## config.mk

```make
export PLATFORM = ihp-sg13g2
export DESIGN_NAME = nano_ctrl_flat
export DESIGN_NICKNAME = d
export VERILOG_FILES = /design/src/rtl/nano_pkg.sv /design/src/rtl/nano_if.sv /design/src/rtl/nano_decode.sv /design/src/rtl/nano_ctrl.sv /design/src/flat_wrapper.sv
export SDC_FILE = /design/constraint.sdc
export NUM_CORES = 1
export LEC_CHECK = 0
export BUFFER_PORTS_ARGS = -buffer_cell sg13g2_buf_4
export CAP_MARGIN = 0
export CORE_AREA = 20 20 83 86
export CTS_CLUSTER_DIAMETER = 200
export DETAILED_ROUTE_END_ITERATION = 12
export DIE_AREA = 0 0 103 106
export PLACE_DENSITY = 0.37
export SYNTH_ARGS = -nofsm -noshare
export SYNTH_HDL_FRONTEND = slang
export SYNTH_SLANG_ARGS = --single-unit
```

## constraint.sdc

```tcl
create_clock -name clk -period 1.25 [get_ports clk]
set_clock_uncertainty 0.05 [all_clocks]
set_input_delay 0 -clock clk [delete_from_list [all_inputs] [get_ports clk]]
set_output_delay 0 -clock clk [all_outputs]
set_load 0.05 [all_outputs]
```

## src/rtl/nano_pkg.sv

```systemverilog
// Shared types and helpers for the nanoprocessor control unit, datapath and ALU.
package nano_pkg;

  localparam int unsigned OPW = 4;  // opcode field width (upper bits of the instruction byte)
  localparam int unsigned DW  = 8;  // data and address bus width

  typedef enum logic [3:0] {
    OpNop  = 4'h0,
    OpXor  = 4'h1,
    OpAnd  = 4'h2,
    OpOr   = 4'h3,
    OpAdd  = 4'h4,
    OpAdc  = 4'h5,
    OpSub  = 4'h6,
    OpSbc  = 4'h7,
    OpRol  = 4'h8,
    OpRor  = 4'h9,
    OpLda  = 4'hA,
    OpSta  = 4'hB,
    OpJmp  = 4'hC,
    OpJc   = 4'hD,
    OpJz   = 4'hE,
    OpHalt = 4'hF
  } opcode_t;

  // ALU function codes match the opcodes of the ALU instructions; the two
  // pass-through functions reuse codes that never reach the ALU as opcodes.
  typedef enum logic [3:0] {
    AluPass  = 4'h0,
    AluXor   = 4'h1,
    AluAnd   = 4'h2,
    AluOr    = 4'h3,
    AluAdd   = 4'h4,
    AluAdc   = 4'h5,
    AluSub   = 4'h6,
    AluSbc   = 4'h7,
    AluRol   = 4'h8,
    AluRor   = 4'h9,
    AluPassB = 4'hA
  } alu_op_t;

  typedef enum logic [2:0] {
    StFetchOp,
    StLoadOp,
    StLoadArg,
    StMemRd,
    StExec,
    StStore,
    StHalt
  } state_t;

  // Memory address mux select.
  localparam logic ADDR_PC = 1'b0;
  localparam logic ADDR_R  = 1'b1;

  // Instruction class, exactly one of the first eight bits is set.
  typedef struct packed {
    logic alu;
    logic load;
    logic store;
    logic jump;
    logic cond_c;
    logic cond_z;
    logic nop;
    logic halt;
    logic upd_c;  // instruction updates the carry flag
  } op_class_t;

  function automatic logic is_alu(opcode_t op);
    return (op >= OpXor) && (op <= OpRor);
  endfunction

  function automatic logic is_flag_op(opcode_t op);
    return (op >= OpAdd) && (op <= OpRor);
  endfunction

endpackage

```

## src/rtl/nano_if.sv

```systemverilog
// Control bus between the nano_ctrl FSM (master) and the datapath (slave).
interface nano_if;
  import nano_pkg::*;

  logic [OPW-1:0] opcode;
  logic           carry;
  logic           zero;
  logic           run;
  logic           inc_PC;
  logic           load_PC;
  logic           load_I;
  logic           load_R;
  logic           load_ACC;
  logic           load_C;
  logic           addr_sel;
  alu_op_t        alu_op;
  logic           mem_we;
  logic           halted;

  modport master (
    input  opcode, carry, zero, run,
    output inc_PC, load_PC, load_I, load_R, load_ACC, load_C, addr_sel, alu_op, mem_we, halted
  );

  modport slave (
    output opcode, carry, zero, run,
    input  inc_PC, load_PC, load_I, load_R, load_ACC, load_C, addr_sel, alu_op, mem_we, halted
  );

endinterface

```

## src/rtl/nano_decode.sv

```systemverilog
// Opcode to instruction-class decoder; the FSM only looks at these class bits.
module nano_decode import nano_pkg::*; (
  input  logic [OPW-1:0] opcode,
  output op_class_t      cls,
  output alu_op_t        alu_op
);

  opcode_t op;

  // Classify the opcode and pick the ALU function used in EXEC.
  always_comb begin
    op         = opcode_t'(opcode);
    cls        = '0;
    cls.alu    = is_alu(op);
    cls.load   = (op == OpLda);
    cls.store  = (op == OpSta);
    cls.jump   = (op == OpJmp);
    cls.cond_c = (op == OpJc);
    cls.cond_z = (op == OpJz);
    cls.nop    = (op == OpNop);
    cls.halt   = (op == OpHalt);
    cls.upd_c  = is_flag_op(op);
    if (cls.alu) begin
      alu_op = alu_op_t'(opcode);
    end else if (cls.load) begin
      alu_op = AluPassB;
    end else begin
      alu_op = AluPass;
    end
  end

endmodule

```

## src/rtl/nano_ctrl.sv

```systemverilog
// Nanoprocessor control FSM: fetch, operand fetch, execute and write-back sequencing.
module nano_ctrl import nano_pkg::*; (
  input logic   clk,
  input logic   reset_n,
  nano_if.master bus
);

  state_t    state_q, state_d;
  op_class_t cls;
  alu_op_t   dec_alu_op;

  nano_decode u_decode (
    .opcode (bus.opcode),
    .cls    (cls),
    .alu_op (dec_alu_op)
  );

  // State register; reset parks the FSM in FETCH_OP so every strobe drops at once.
  always_ff @(posedge clk or negedge reset_n) begin
    if (!reset_n) begin
      state_q <= StFetchOp;
    end else begin
      state_q <= state_d;
    end
  end

  // Next state and strobes, decoded straight from the state register.
  always_comb begin
    state_d      = state_q;
    bus.inc_PC   = 1'b0;
    bus.load_PC  = 1'b0;
    bus.load_I   = 1'b0;
    bus.load_R   = 1'b0;
    bus.load_ACC = 1'b0;
    bus.load_C   = 1'b0;
    bus.addr_sel = ADDR_PC;
    bus.alu_op   = AluPass;
    bus.mem_we   = 1'b0;
    bus.halted   = 1'b0;
    case (state_q)
      StFetchOp: begin
        if (bus.run) begin
          bus.inc_PC = 1'b1;
          state_d    = StLoadOp;
        end
      end
      StLoadOp: begin
        // inc_PC here issues the operand read while IR captures the opcode.
        bus.load_I = 1'b1;
        bus.inc_PC = 1'b1;
        state_d    = StLoadArg;
      end
      StLoadArg: begin
        state_d = StFetchOp;
        unique case (1'b1)
          cls.alu, cls.load: begin
            bus.load_R = 1'b1;
            state_d    = StMemRd;
          end
          cls.store: begin
            bus.load_R = 1'b1;
            state_d    = StStore;
          end
          cls.jump:   bus.load_PC = 1'b1;
          cls.cond_c: bus.load_PC = bus.carry;
          cls.cond_z: bus.load_PC = bus.zero;
          cls.halt:   state_d     = StHalt;
          cls.nop:    state_d     = StFetchOp;
          default:    state_d     = StFetchOp;
        endcase
      end
      StMemRd: begin
        bus.addr_sel = ADDR_R;
        state_d      = StExec;
      end
      StExec: begin
        bus.load_ACC = 1'b1;
        bus.load_C   = cls.upd_c;
        bus.alu_op   = dec_alu_op;
        state_d      = StFetchOp;
      end
      StStore: begin
        bus.addr_sel = ADDR_R;
        bus.mem_we   = 1'b1;
        state_d      = StFetchOp;
      end
      StHalt: begin
        bus.halted = 1'b1;
        state_d    = StHalt;
      end
      default: state_d = StFetchOp;
    endcase
  end

endmodule

```

## src/flat_wrapper.sv

```systemverilog
// flat-port wrapper written by rule: the top's interface ports become plain ports
module nano_ctrl_flat import nano_pkg::*;
  (clk, reset_n, bus_opcode, bus_carry, bus_zero, bus_run, bus_inc_PC, bus_load_PC, bus_load_I, bus_load_R, bus_load_ACC, bus_load_C, bus_addr_sel, bus_alu_op, bus_mem_we, bus_halted);
  nano_if bus_i ();
  input logic clk;
  input logic reset_n;
  input wire logic [$bits(bus_i.opcode)-1:0] bus_opcode;
  input wire logic [$bits(bus_i.carry)-1:0] bus_carry;
  input wire logic [$bits(bus_i.zero)-1:0] bus_zero;
  input wire logic [$bits(bus_i.run)-1:0] bus_run;
  output wire logic [$bits(bus_i.inc_PC)-1:0] bus_inc_PC;
  output wire logic [$bits(bus_i.load_PC)-1:0] bus_load_PC;
  output wire logic [$bits(bus_i.load_I)-1:0] bus_load_I;
  output wire logic [$bits(bus_i.load_R)-1:0] bus_load_R;
  output wire logic [$bits(bus_i.load_ACC)-1:0] bus_load_ACC;
  output wire logic [$bits(bus_i.load_C)-1:0] bus_load_C;
  output wire logic [$bits(bus_i.addr_sel)-1:0] bus_addr_sel;
  output wire logic [$bits(bus_i.alu_op)-1:0] bus_alu_op;
  output wire logic [$bits(bus_i.mem_we)-1:0] bus_mem_we;
  output wire logic [$bits(bus_i.halted)-1:0] bus_halted;
  assign bus_i.opcode = bus_opcode;
  assign bus_i.carry = bus_carry;
  assign bus_i.zero = bus_zero;
  assign bus_i.run = bus_run;
  assign bus_inc_PC = bus_i.inc_PC;
  assign bus_load_PC = bus_i.load_PC;
  assign bus_load_I = bus_i.load_I;
  assign bus_load_R = bus_i.load_R;
  assign bus_load_ACC = bus_i.load_ACC;
  assign bus_load_C = bus_i.load_C;
  assign bus_addr_sel = bus_i.addr_sel;
  assign bus_alu_op = bus_i.alu_op;
  assign bus_mem_we = bus_i.mem_we;
  assign bus_halted = bus_i.halted;
  nano_ctrl u_core (.clk(clk), .reset_n(reset_n), .bus(bus_i));
endmodule
```

Yosys cells after proc, flatten, opt, wreduce, memory -nomap -nowiden
Cells that the tools add are included.
{ "op_classes": {"n_eq_ne": 13, "magnitude_cmp": 3, "n_reduce_logical": 6, "mux": 18} }
{ "ops": {"columns": ["operator", "n"], "rows": [
  ["4-bit equality test (second input constant)", 6],
  ["3-bit case mux with 5 select lines", 1],
  ["4-bit two-way mux", 3],
  ["1-bit two-way mux", 10],
  ["3-bit equality test (second input constant)", 3],
  ["3-bit case mux with 3 select lines", 1],
  ["3-bit by 2-bit equality test with 1-bit output (second input constant)", 2],
  ["4-bit by 1-bit >= comparator with 1-bit output (second input constant)", 1],
  ["4-bit by 3-bit >= comparator with 1-bit output (second input constant)", 1],
  ["4-bit <= comparator (second input constant)", 1],
  ["2-bit OR reduction", 2],
  ["3-bit by 1-bit equality test with 1-bit output (second input constant)", 1],
  ["3-bit logical NOT", 1],
  ["3-bit two-way mux", 1],
  ["1-bit case mux with 3 select lines", 1],
  ["3-bit OR reduction", 1],
  ["1-bit logical AND", 2],
  ["2-bit inequality test (second input constant)", 1],
  ["1-bit case mux with 2 select lines", 1]
]} }
{ "totals": {"word_cells": 41, "register_bits": 3, "output_inout_bits": 13} }

Longest topological paths before layout
Gate-level depths: netlist of the first run.
{ "logic_depth": {"ltp_word": 5, "mapped_depth": 4} }

By module
A second synthesis of the first run with hierarchy kept.
{ "unflattened": {"cells_unflattened": 56, "area_unflattened_um2": 664.1} }
{ "modules_own_cells": {"columns": ["mod", "n_inst", "cells_each", "area_each_um2"], "rows": [
  ["nano_ctrl", 1, 35, 473.6],
  ["nano_decode", 1, 21, 190.5]
]} }

Least setup slack after synthesis of the first run
Ideal clock, no wire load.
{ "synth_path": {"path_kind": "flip-flop to output port", "startpoint": "reg u_core.state_q[1]", "endpoint": "out bus_load_PC", "arrival_ns": 1.016, "path_buffers": 0, "stages_incl_launch_ff": 3, "setup_slack_ns": 0.184, "cell_sequence": "dfrbpq_1 > nand2b_1 > nor4_1"} }
{ "synth_between": {"elab_chain_cells": 2} }
{ "synth_rtl": {"columns": ["item", "line", "source"], "rows": [
  ["start: declaration", "nano_ctrl.sv:8", "state_t state_q, state_d;"],
  ["start signal: assignment", "nano_ctrl.sv:21", "state_q <= StFetchOp;"],
  ["start signal: assignment", "nano_ctrl.sv:23", "state_q <= state_d;"],
  ["3-bit by 2-bit equality test with 1-bit output", "nano_ctrl.sv:40", "case (state_q)"],
  ["1-bit two-way mux", "nano_ctrl.sv:40", null],
  ["end: declaration", "flat_wrapper.sv:12", "output wire logic [$bits(bus_i.load_PC)-1:0] bus_load_PC;"]
]} }
No other way between the ends.

Final worst setup path of the first run
{ "layout_path": {"startpoint": "reg u_core.state_q[2]", "endpoint": "out bus_alu_op[3]"} }
{ "layout_between": {"elab_chain_cells": 2} }
{ "layout_rtl": {"columns": ["item", "line", "source"], "rows": [
  ["3-bit equality test", "nano_ctrl.sv:40", null],
  ["4-bit two-way mux", "nano_ctrl.sv:40", null],
  ["end: declaration", "flat_wrapper.sv:18", "output wire logic [$bits(bus_i.alu_op)-1:0] bus_alu_op;"]
]} }
No other way between the ends.

==> impl_metrics.csv, run 1 <==
group,metric,value,unit
outcome,outcome,"finished, final reports clean",
timing,finalCriticalPeriod,1030,ps
synth,syn_area_per_cell,12.0,um^2
routing,via_per_inst,5.35,
clock_network,cts_setup_buffers,0,
final_layout,nFillCells,271,
worst_setup_path,critPathBufInv,1,
die,fp.dieW,103,um
clock_network,clk_pin_slew,30,ps
placement,io_buffer_count,21,
clock_network,cts_max_path_buffers,2,
global_routing,grt_pass1_vias,500,
clock_network,cts_tree,"done",
routing,vias,439,
global_routing,grt_max_degree,9,
worst_setup_path,critPathMaxStageDelay,260,ps
synth,synth_area,659,um^2
routing,wl_per_cell,22.8,um
timing,drv_fanout,0,
worst_setup_path,crit_type,"reg -> out",
synth,synth_cell_type_count,24,
routing,dr.pass1.iters,2,
final_layout,antenna_cells,0,
clock_network,cts_buffers,3,
synth,ys_warn_count,1,
routing,route.detailed.drc,0,
timing,min_period_over_period,82.8,%
global_routing,grt_pass1_wl,3050,um
worst_setup_path,worst_setup_path_end_kind,"output port",
worst_setup_path,arrival,980,ps
global_routing,overflow,0,
final_layout,area_delta_synth_final,51.2,%
worst_setup_path,start_kind,"flop",
timing,holdWs,122,ps
worst_hold_path,hold_path.class,"in -> reg",
final_layout,multi_input_area,417,um^2
synth,synth_area_leaders,"dfrbpq_1 22%, buf_8 7.2%, o21ai_1 6.9%, a21oi_1 5.5%, nand2_1 5.5%",
routing,wl_metal3,935,um
timing,max_slew_margin,93.8,%
clock_network,numClockSinks,3,
placement,dp_slack,362,ps
global_routing,track_usage,2.64,%
final_layout,layout_common_cells,"21 x buf_4, 7 x inv_1, 5 x nand2_1, 5 x o21ai_1",
synth,yosys.area.top_type,"dfrbpq_1",
synth,synth_seq_cells,3,
die,die_h,106,um
timing,fmax,966,MHz
worst_setup_path,cpLargestDelayFamily,"simple AND/OR/NAND/NOR gates",
die,design.core.area,3770,um^2
clock_network,clock_latency,130,ps
die,num_io_pins,22,
routing,wl_metal4,0,um
final_layout,regMostFlops,"u_core.state_q",
synth,ys_seq_area_share,22.3,%
job,maxCapViolations,0,
die,taps,0,
clock_network,htree_levels,1,
final_layout,top_regs,"u_core.state_q: 3 flops",
final_layout,layout-drive-gt1-share,34.1,%
synth,yosysTopAreaCellShare,22.3,%
power,power,785,uW
routing,wl_metal2,937,um
timing,hold_viol,0,
final_layout,final_common_cell,"buf_4",
timing,finalSetupViolCount,0,
final_layout,fin_nets,92,
placement,dpl.hpwl,1510,um
final_layout,seq_area,147,um^2
timing,fin_ws,215,ps
die,initial_core_util,17.5,%
synth,netlist_instances,55,
synth,syn-num-nets,64,
die,dieArea,10900,um^2
placement,gp_congestion,0.520,
timing,rsz0062_at_grt,"false",
timing,slew_violations,0,
power,leakage,179,nW
routing,drt_iter0_drc,12,
timing,worst_slew_pin_slew,155,ps
power,powerDensity,788,nW/um^2
timing,fin_setup_tns,0,ps
worst_setup_path,cp.required,1200,ps
worst_setup_path,cp_slowest_cell,"dfrbpq_1",
worst_setup_path,worstPathCellList,"nor2b_1, nand2_2, nor4_2, buf_4",
clock_network,ctsRootBufferMaster,"buf_2",
final_layout,final_area,996,um^2
placement,postPlaceCellArea,931,um^2
final_layout,largest_register_ffs,3,
routing,wl,1870,um
die,rows,16,
global_routing,antenna_found_initial,0,
power,ir_drop,1.96,mV
routing,ant_nets,0,
worst_setup_path,critPathMaxFanout,8,
==> metrics by stage <==
stage | instances | util (%)
2_1_floorplan | 55 | -
3_3_place_gp | 76 | 24.7
3_5_place_dp | 76 | 24.7
4_1_cts | 82 | 26.4
5_1_grt | 82 | 26.4
6_report | 82 | 26.4
==> layout make-up <==
cell class,instances,share of cell area [%]
inverter,8,4.74
timing repair buffer,25,35.3
clock buffer,3,2.73
multi-input combinational,42,41.9
clock inverter,1,0.546
sequential,3,14.8
==> worst register-to-register path, delay by kind of cell, from the launching register on <==
family	cells	stage delay (ps)
AOI/OAI and AO/OA	2	240
DFF	1	260
and+or+nand+nor	1	130
==> cells by family after synthesis <==
kind of cell | count (synthesis) | synth area share, %
flip-flops | 3 | 22.3
XOR/XNOR | 1 | 2.20
AO/OA/AOI/OAI | 12 | 18.2
AND/OR/NAND/NOR | 29 | 43.0
buffers and inverters | 10 | 14.3
==> worst paths after layout <==
| check | start | end | slack (ps) | cells past startpoint |
|---|---|---|---|---|
| min reg2reg | u_core.state_q[1]$_DFFE_PN0P_ | u_core.state_q[2]$_DFFE_PN0P_ | 320 | 2 |
| max in group asynchronous | reset_n | u_core.state_q[1]$_DFFE_PN0P_ | 760 | 2 |
| max | u_core.state_q[2]$_DFFE_PN0P_ | bus_alu_op[3] | 220 | 4 |
| max reg2reg | u_core.state_q[1]$_DFFE_PN0P_ | u_core.state_q[1]$_DFFE_PN0P_ | 450 | 3 |
| min in group asynchronous | reset_n | u_core.state_q[0]$_DFFE_PN0P_ | 360 | 2 |
| min | bus_opcode[1] | u_core.state_q[2]$_DFFE_PN0P_ | 120 | 4 |
==> power by group <==
part	internal (mW)	switching, mW	total, mW
registers	0.190	0.0476	0.237
clock network	0.0491	0.0303	0.0796
logic	0.184	0.283	0.468
total	0.423	0.361	0.785
==> timing repair <==
action / 4_1_cts / 5_1_grt
hold buffers: 2 / 0
resized for setup: 0 / 0
endpoints found under the hold margin: 4 / 0
==> cell usage after synthesis <==
library cell / number
and3_1: 2
nor2_1: 4
or2_1: 1
nor2b_1: 2
a21oi_1: 4
nor4_1: 1
a221oi_1: 1
buf_8: 2
nand2_2: 1
dfrbpq_1: 3
inv_2: 2
or4_1: 1
o21ai_1: 5
and2_1: 3
nor4_2: 1
nand2_1: 5
xnor2_1: 1
inv_1: 6
nand3b_1: 2
nand2b_1: 3
nor3_1: 2
a22oi_1: 1
a21o_1: 1
nand3_1: 1
==> per-layer routing <==
metal	GRT usage (%)	share of wire, %
Metal2	6.57	50
Metal3	4.31	50
Metal4	0	0
Metal5	0	0
(Power assumes the default switching activity.)
==> run 2: changes to the inputs <==
--- a/config.mk
+++ b/config.mk
@@ -5,6 +5,7 @@
 export SDC_FILE = /design/constraint.sdc
 export NUM_CORES = 1
 export LEC_CHECK = 0
+export ABC_AREA = 1
 export BUFFER_PORTS_ARGS = -buffer_cell sg13g2_buf_4
 export CAP_MARGIN = 0
 export CORE_AREA = 20 20 83 86
==> constraint.sdc (replaced) <==
create_clock -name clk -period 0.9 [get_ports clk]
set_clock_uncertainty 0.05 [all_clocks]
set_input_delay 0 -clock clk [delete_from_list [all_inputs] [get_ports clk]]
set_output_delay 0 -clock clk [all_outputs]
set_load 0.05 [all_outputs]
==> impl_metrics.csv, run 2 <==
group,metric,value,unit
power,powerDensity,322,nW/um^2
global_routing,grt.busiest_layer,"Metal2",
routing,ant_nets,0,
clock_network,cts_tree,"done",
clock_network,clk_pin_slew,30,ps
timing,fmax,1170,MHz
final_layout,seq_area,152,um^2
synth,synth_area_leaders,"dfrbpq_1 24%, nand2_1 15%, nor2_1 9.7%, nor3_2 8.2%, inv_1 7.3%",
die,rows,16,
placement,dp_slack,113,ps
global_routing,metal3_usage,2.60,%
synth,synth_seq_cells,3,
outcome,outcome,"finished, final reports clean",
worst_hold_path,hold_path.class,"in -> reg",
final_layout,largest_register_ffs,3,
routing,drt_iter0_drc,12,
worst_setup_path,path_depth,5,
clock_network,numClockSinks,3,
global_routing,grt_max_degree,8,
final_layout,fin_nets,93,
synth,syn-num-nets,64,
synth,synth_xor_area_share,2.42,%
synth,netlist_instances,55,
synth,ys_warn_count,1,
routing,wl,1700,um
synth,syn_area_per_cell,10.9,um^2
worst_setup_path,cp-endpoint,"bus_load_PC",
global_routing,grt_pass1_wl,2660,um
placement,dp.cells,76,
clock_network,clock_latency,140,ps
synth,synth_cell_type_count,19,
synth,synth-simple-area-share,52.6,%
worst_setup_path,critPathMaxStageDelay,200,ps
synth,yosys.area.top_type,"dfrbpq_1",
clock_network,htree_levels,1,
global_routing,track_usage,2.33,%
worst_setup_path,crit_type,"reg -> out",
global_routing,antenna_found_initial,0,
placement,postPlaceCellArea,924,um^2
worst_setup_path,crit_path_start,"u_core.state_q[1]$_DFFE_PN0P_",
final_layout,multi_input_area,399,um^2
worst_setup_path,cp_slowest_cell,"dfrbpq_2",
global_routing,grt_use_metal4,0,%
die,design.core.area,3770,um^2
die,taps,0,
timing,max_slew_margin,94.3,%
global_routing,grt_pass1_vias,400,
die,fp.dieW,103,um
timing,hold_viol,0,
die,die_h,106,um
global_routing,use_metal2,7.49,%
synth,synth.most_common_cell,"nand2_1",
timing,min_period_over_period,94.6,%
final_layout,layout-drive-gt1-share,51.8,%
timing,finalSetupViolCount,0,
routing,dr.pass1.iters,3,
routing,vias,379,
synth,synth_compound_area_share,8.46,%
placement,dpl.hpwl,1450,um
final_layout,fin_util,27.5,%
synth,synth_comb_area_leader,"simple AND/OR/NAND/NOR gates",
timing,finalCriticalPeriod,851,ps
die,dieArea,10900,um^2
final_layout,area_delta_synth_final,73.1,%
routing,route.detailed.drc,0,
clock_network,ctsRootBufferMaster,"buf_2",
worst_setup_path,start_kind,"flop",
worst_setup_path,arrival,800,ps
worst_setup_path,r2r-start,"u_core.state_q[1]$_DFFE_PN0P_",
worst_setup_path,regToRegEndpoint,"u_core.state_q[0]$_DFFE_PN0P_",
routing,via_per_inst,4.57,
final_layout,final_area,1040,um^2
power,leakage,177,nW
final_layout,nFillCells,275,
final_layout,final_cells,83,
final_layout,regMostFlops,"u_core.state_q",
synth,synth_mux_area_share,0,%
synth,ys.flop_type,"dfrbpq_1",
timing,slew_violations,0,
worst_setup_path,r2r_cells,7,
worst_setup_path,reg2reg_slack,120,ps
placement,io_buffer_count,21,
global_routing,overflow,0,
timing,holdWs,5.81,ps
timing,drv_fanout,0,
final_layout,antenna_cells,0,
final_layout,top_regs,"u_core.state_q: 3 flops",
clock_network,cts_buffers,3,
routing,wl_per_cell,20.5,um
final_layout,final_common_cell,"buf_4",
clock_network,cts_max_path_buffers,2,
worst_setup_path,cpLargestDelayFamily,"simple AND/OR/NAND/NOR gates",
die,num_io_pins,22,
timing,fin_ws,48.6,ps
worst_setup_path,worst_setup_path_end_kind,"output port",
timing,worst_slew_pin_slew,143,ps
power,power,335,uW
worst_setup_path,critPathBufInv,2,
timing,fin_setup_tns,0,ps
worst_setup_path,cp.required,850,ps
worst_setup_path,critPathMaxFanout,5,
synth,synth_area,601,um^2
die,initial_core_util,15.9,%
synth,yosysTopAreaCellShare,24.5,%
placement,gp_congestion,0.486,
synth,synth_common_cells,"12 x nand2_1, 8 x inv_1, 8 x nor2_1",
worst_setup_path,worstPathCellList,"inv_4, nor2_2, nand2_2, nor4_2, buf_4",
synth,ys_seq_area_share,24.5,%
final_layout,layout_common_cells,"16 x buf_4, 12 x nand2_1, 9 x inv_1",
timing,rsz0062_at_grt,"true",
power,ir_drop,1.77,mV
job,maxCapViolations,0,
==> run 2: cell count changes after synthesis, sizes merged, moves of 3 or more <==
cell	before	now
inv	8	11
nand2	6	14
nor2	4	11
and2	3	0
==> run 2: how the worst min path moves through the flow <==
stage	start	to	slack, ps	depth (start not counted)
global route	bus_run	u_core.state_q[0]$_DFFE_PN0P_	5	3
floorplan	bus_opcode[3]	bus_alu_op[2]	20	1
detailed placement	reset_n	u_core.state_q[1]$_DFFE_PN0P_	130	1
global placement	reset_n	u_core.state_q[0]$_DFFE_PN0P_	140	1
finish	bus_opcode[0]	u_core.state_q[2]$_DFFE_PN0P_	6	3
CTS	bus_opcode[0]	u_core.state_q[2]$_DFFE_PN0P_	8	3
==> run 2: what timing repair did <==
item | CTS | global route
hold buffers | 1 | 0
hold endpoints to repair | 3 | 0
gates cloned | 0 | 0
resized for setup | 1 | 6
pin swaps | 0 | 1
endpoints found under the setup margin | 1 | 6
setup buffers | 1 | 1
==> run 2: worst reg2reg max path: cells and delay by family (launching register included) <==
kind	cells	stage delay (ps)
simple gates	4	240
flops	1	200
buf+inv	3	170
==> run 2: layout make-up <==
| type | count | area share, % |
|---|---|---|
| Sequential cell | 3 | 14.7 |
| Clock buffer | 3 | 2.62 |
| Timing Repair Buffer | 24 | 36.8 |
| Clock inverter | 1 | 0.524 |
| Multi-Input combinational cell | 41 | 38.4 |
| Inverter | 11 | 6.98 |
==> run 2: power by group <==
group          internal (mW)  switching, mW
Sequential             0.168              0
Clock                 0.0683         0.0457
Combinational         0.0263         0.0257
==> run 2: kinds of logic after synthesis <==
logic type,after synthesis
simple gates,35
xor+xnor,1
compound gates,5
flops,3
buf+inv,11
==> run 2: layer usage <==
layer   up-vias  wire length [um]
Metal5        -                 0
Metal2      149              1120
Metal3        2               575
Metal4        0                11
Metal1      228                 -
==> run 3: changes to the inputs <==
--- a/config.mk
+++ b/config.mk
@@ -6,13 +6,15 @@
 export NUM_CORES = 1
 export LEC_CHECK = 0
 export ABC_AREA = 1
-export BUFFER_PORTS_ARGS = -buffer_cell sg13g2_buf_4
 export CAP_MARGIN = 0
 export CORE_AREA = 20 20 83 86
 export CTS_CLUSTER_DIAMETER = 200
 export DETAILED_ROUTE_END_ITERATION = 12
 export DIE_AREA = 0 0 103 106
-export PLACE_DENSITY = 0.37
+export DONT_BUFFER_PORTS = 1
+export HOLD_SLACK_MARGIN = 0.1
+export PLACE_DENSITY = 0.33
 export SYNTH_ARGS = -nofsm -noshare
 export SYNTH_HDL_FRONTEND = slang
+export SYNTH_HIERARCHICAL = 1
 export SYNTH_SLANG_ARGS = --single-unit
==> impl_metrics.csv, run 3 <==
group,metric,value,unit
worst_setup_path,cp_slowest_cell,"dfrbpq_1",
routing,wl_metal2,913,um
worst_setup_path,cp.required,850,ps
worst_setup_path,reg2reg_slack,240,ps
timing,max_slew_margin,91.1,%
routing,wl_metal3,766,um
worst_setup_path,worst_setup_path_end_kind,"output port",
die,design.core.area,3770,um^2
clock_network,numClockSinks,3,
clock_network,cts_buffers,3,
timing,fmax,1180,MHz
final_layout,layout-drive-gt1-share,34.9,%
synth,ys_warn_count,5,
routing,drt_iter0_drc,8,
worst_hold_path,hold_path.class,"in -> reg",
placement,dp_slack,152,ps
worst_setup_path,arrival,800,ps
routing,ant_nets,0,
worst_setup_path,critPathMaxStageDelay,210,ps
final_layout,nFillCells,290,
routing,vias,418,
power,powerDensity,360,nW/um^2
synth,synth_area_leaders,"dfrbpq_1 21%, nand2_1 19%, nor2b_1 12%, nor2_1 10%, nand2_2 7.7%",
synth,yosys.area.top_type,"dfrbpq_1",
placement,io_buffer_count,0,
die,rows,16,
die,fp.dieW,103,um
global_routing,antenna_found_initial,0,
outcome,outcome,"finished, final reports clean",
routing,top_layer,"Metal3",
timing,rsz0062_at_grt,"true",
synth,synth_common_cells,"18 x nand2_1, 10 x nor2_1, 9 x nor2b_1, 6 x inv_1, 5 x nand2_2",
timing,worst_slew_pin_slew,223,ps
synth,syn-num-nets,79,
clock_network,cts_tree,"done",
final_layout,seq_area,149,um^2
clock_network,htree_levels,1,
synth,syn_area_per_cell,10.1,um^2
timing,min_period_over_period,94.2,%
final_layout,regMostFlops,"u_core/state_q",
final_layout,final_area,902,um^2
worst_setup_path,start_kind,"flop",
final_layout,final_common_cell,"nand2_1",
worst_setup_path,worstPathCellList,"nor2_2, nand2_2, nor2b_1, buf_4",
routing,dr.pass1.iters,2,
final_layout,fin_util,23.9,%
clock_network,cts_setup_buffers,0,
die,die_h,106,um
synth,ys.flop_type,"dfrbpq_1",
final_layout,largest_register_ffs,3,
final_layout,top_regs,"u_core/state_q: 3 flops",
timing,drv_fanout,0,
worst_setup_path,crit_type,"reg -> out",
global_routing,grt_pass1_vias,441,
timing,fin_ws,52.3,ps
global_routing,overflow,0,
synth,yosysTopAreaCellShare,20.8,%
final_layout,multi_input_area,475,um^2
final_layout,fin_nets,96,
timing,slew_violations,0,
die,initial_core_util,18.7,%
die,dieArea,10900,um^2
timing,finalSetupViolCount,0,
synth,ys_seq_area_share,20.8,%
routing,wl_per_cell,19.5,um
job,maxCapViolations,0,
synth,netlist_instances,70,
routing,wl_metal4,0,um
global_routing,track_usage,2.25,%
die,taps,0,
die,num_io_pins,22,
power,leakage,182,nW
clock_network,ctsRootBufferMaster,"buf_2",
routing,via_per_inst,4.86,
clock_network,cts_max_path_buffers,2,
global_routing,grt_pass1_wl,2690,um
timing,finalCriticalPeriod,848,ps
routing,route.detailed.drc,0,
synth,synth_area,706,um^2
global_routing,grt_max_degree,8,
synth,synth_cell_type_count,14,
routing,wl,1680,um
clock_network,clock_latency,130,ps
synth,synth_seq_cells,3,
timing,hold_viol,0,
placement,postPlaceCellArea,793,um^2
placement,dp.cells,80,
placement,dpl.hpwl,1480,um
final_layout,layout_common_cells,"18 x nand2_1, 10 x nor2_1, 8 x nor2b_1",
final_layout,final_cells,86,
clock_network,clk_pin_slew,30,ps
synth,synth.most_common_cell,"nand2_1",
final_layout,area_delta_synth_final,27.8,%
power,power,325,uW
worst_setup_path,critPathMaxFanout,6,
final_layout,antenna_cells,0,
placement,gp_congestion,0.496,
power,ir_drop,1.30,mV
## run 3: changes by cell type in the layout (fill, tap and decap cells not counted), moves of 3 or more
cell | previous run | this run
nand2_2 | 2 | 5
buf_2 | 4 | 7
nor2_1 | 6 | 10
buf_4 | 16 | 4
nand2_1 | 12 | 18
buf_8 | 5 | 1
nor2b_1 | 0 | 8
## run 3: power by group
part | total (mW) | switching [mW] | internal [mW]
logic | 0.0455 | 0.0215 | 0.0240
clock network | 0.112 | 0.0435 | 0.0683
registers | 0.168 | 0 | 0.168
## run 3: final cells by class
class	instances	area share, %
multi-input cells	55	52.7
repair buffers	12	17.5
flip-flops and latches	3	16.5
inverters	12	9.66
clock buffers	3	3.02
clock inverters	1	0.604
## run 3: metrics by stage
| step | setup TNS (ps) | hold WS (ps) |
|---|---|---|
| global placement | 0 | 48.7 |
| floorplan | 0 | 47.0 |
| detailed placement | 0 | 48.7 |
| global route | -12.9 | 146 |
| finish | 0 | 109 |
| CTS | 0 | 117 |
## run 3: worst max-delay path, delay by kind of cell (launching register included)
kind / cells / cell delay [ps]
buffers and inverters: 1 / 150
and+or+nand+nor: 3 / 300
DFF: 1 / 210
## run 3: path summary, 6_finish.rpt
path | startpoint | end | cells after the start
max | u_core/state_q[1]$_DFFE_PN0P_ | bus_alu_op[3] | 4
min | bus_opcode[1] | u_core/state_q[2]$_DFFE_PN0P_ | 6
max reg2reg | u_core/state_q[2]$_DFFE_PN0P_ | u_core/state_q[0]$_DFFE_PN0P_ | 3
min reg2reg | u_core/state_q[1]$_DFFE_PN0P_ | u_core/state_q[2]$_DFFE_PN0P_ | 2
max in group asynchronous | reset_n | u_core/state_q[2]$_DFFE_PN0P_ | 1
min in group asynchronous | reset_n | u_core/state_q[0]$_DFFE_PN0P_ | 1
## run 3: kinds of logic (layout without fill, tap and decap cells)
group                  count (synthesis)  after routing  synth area share [%]
AOI/OAI and AO/OA                      1              1                  1.29
buffers and inverters                 12             28                  12.3
DFF                                    3              3                  20.8
and+or+nand+nor                       54             54                  65.6
## run 3: repair_timing
item | CTS | global route
gates resized for setup | 0 | 9
hold endpoints to repair | 4 | 0
endpoints found under the setup margin | 0 | 8
hold buffers | 2 | 0
## run 3: layer usage
metal | vias to the layer above | track usage, %
Metal5 | - | 0
Metal4 | 0 | 0
Metal3 | 0 | 3.39
Metal2 | 175 | 6.02
Metal1 | 243 | -
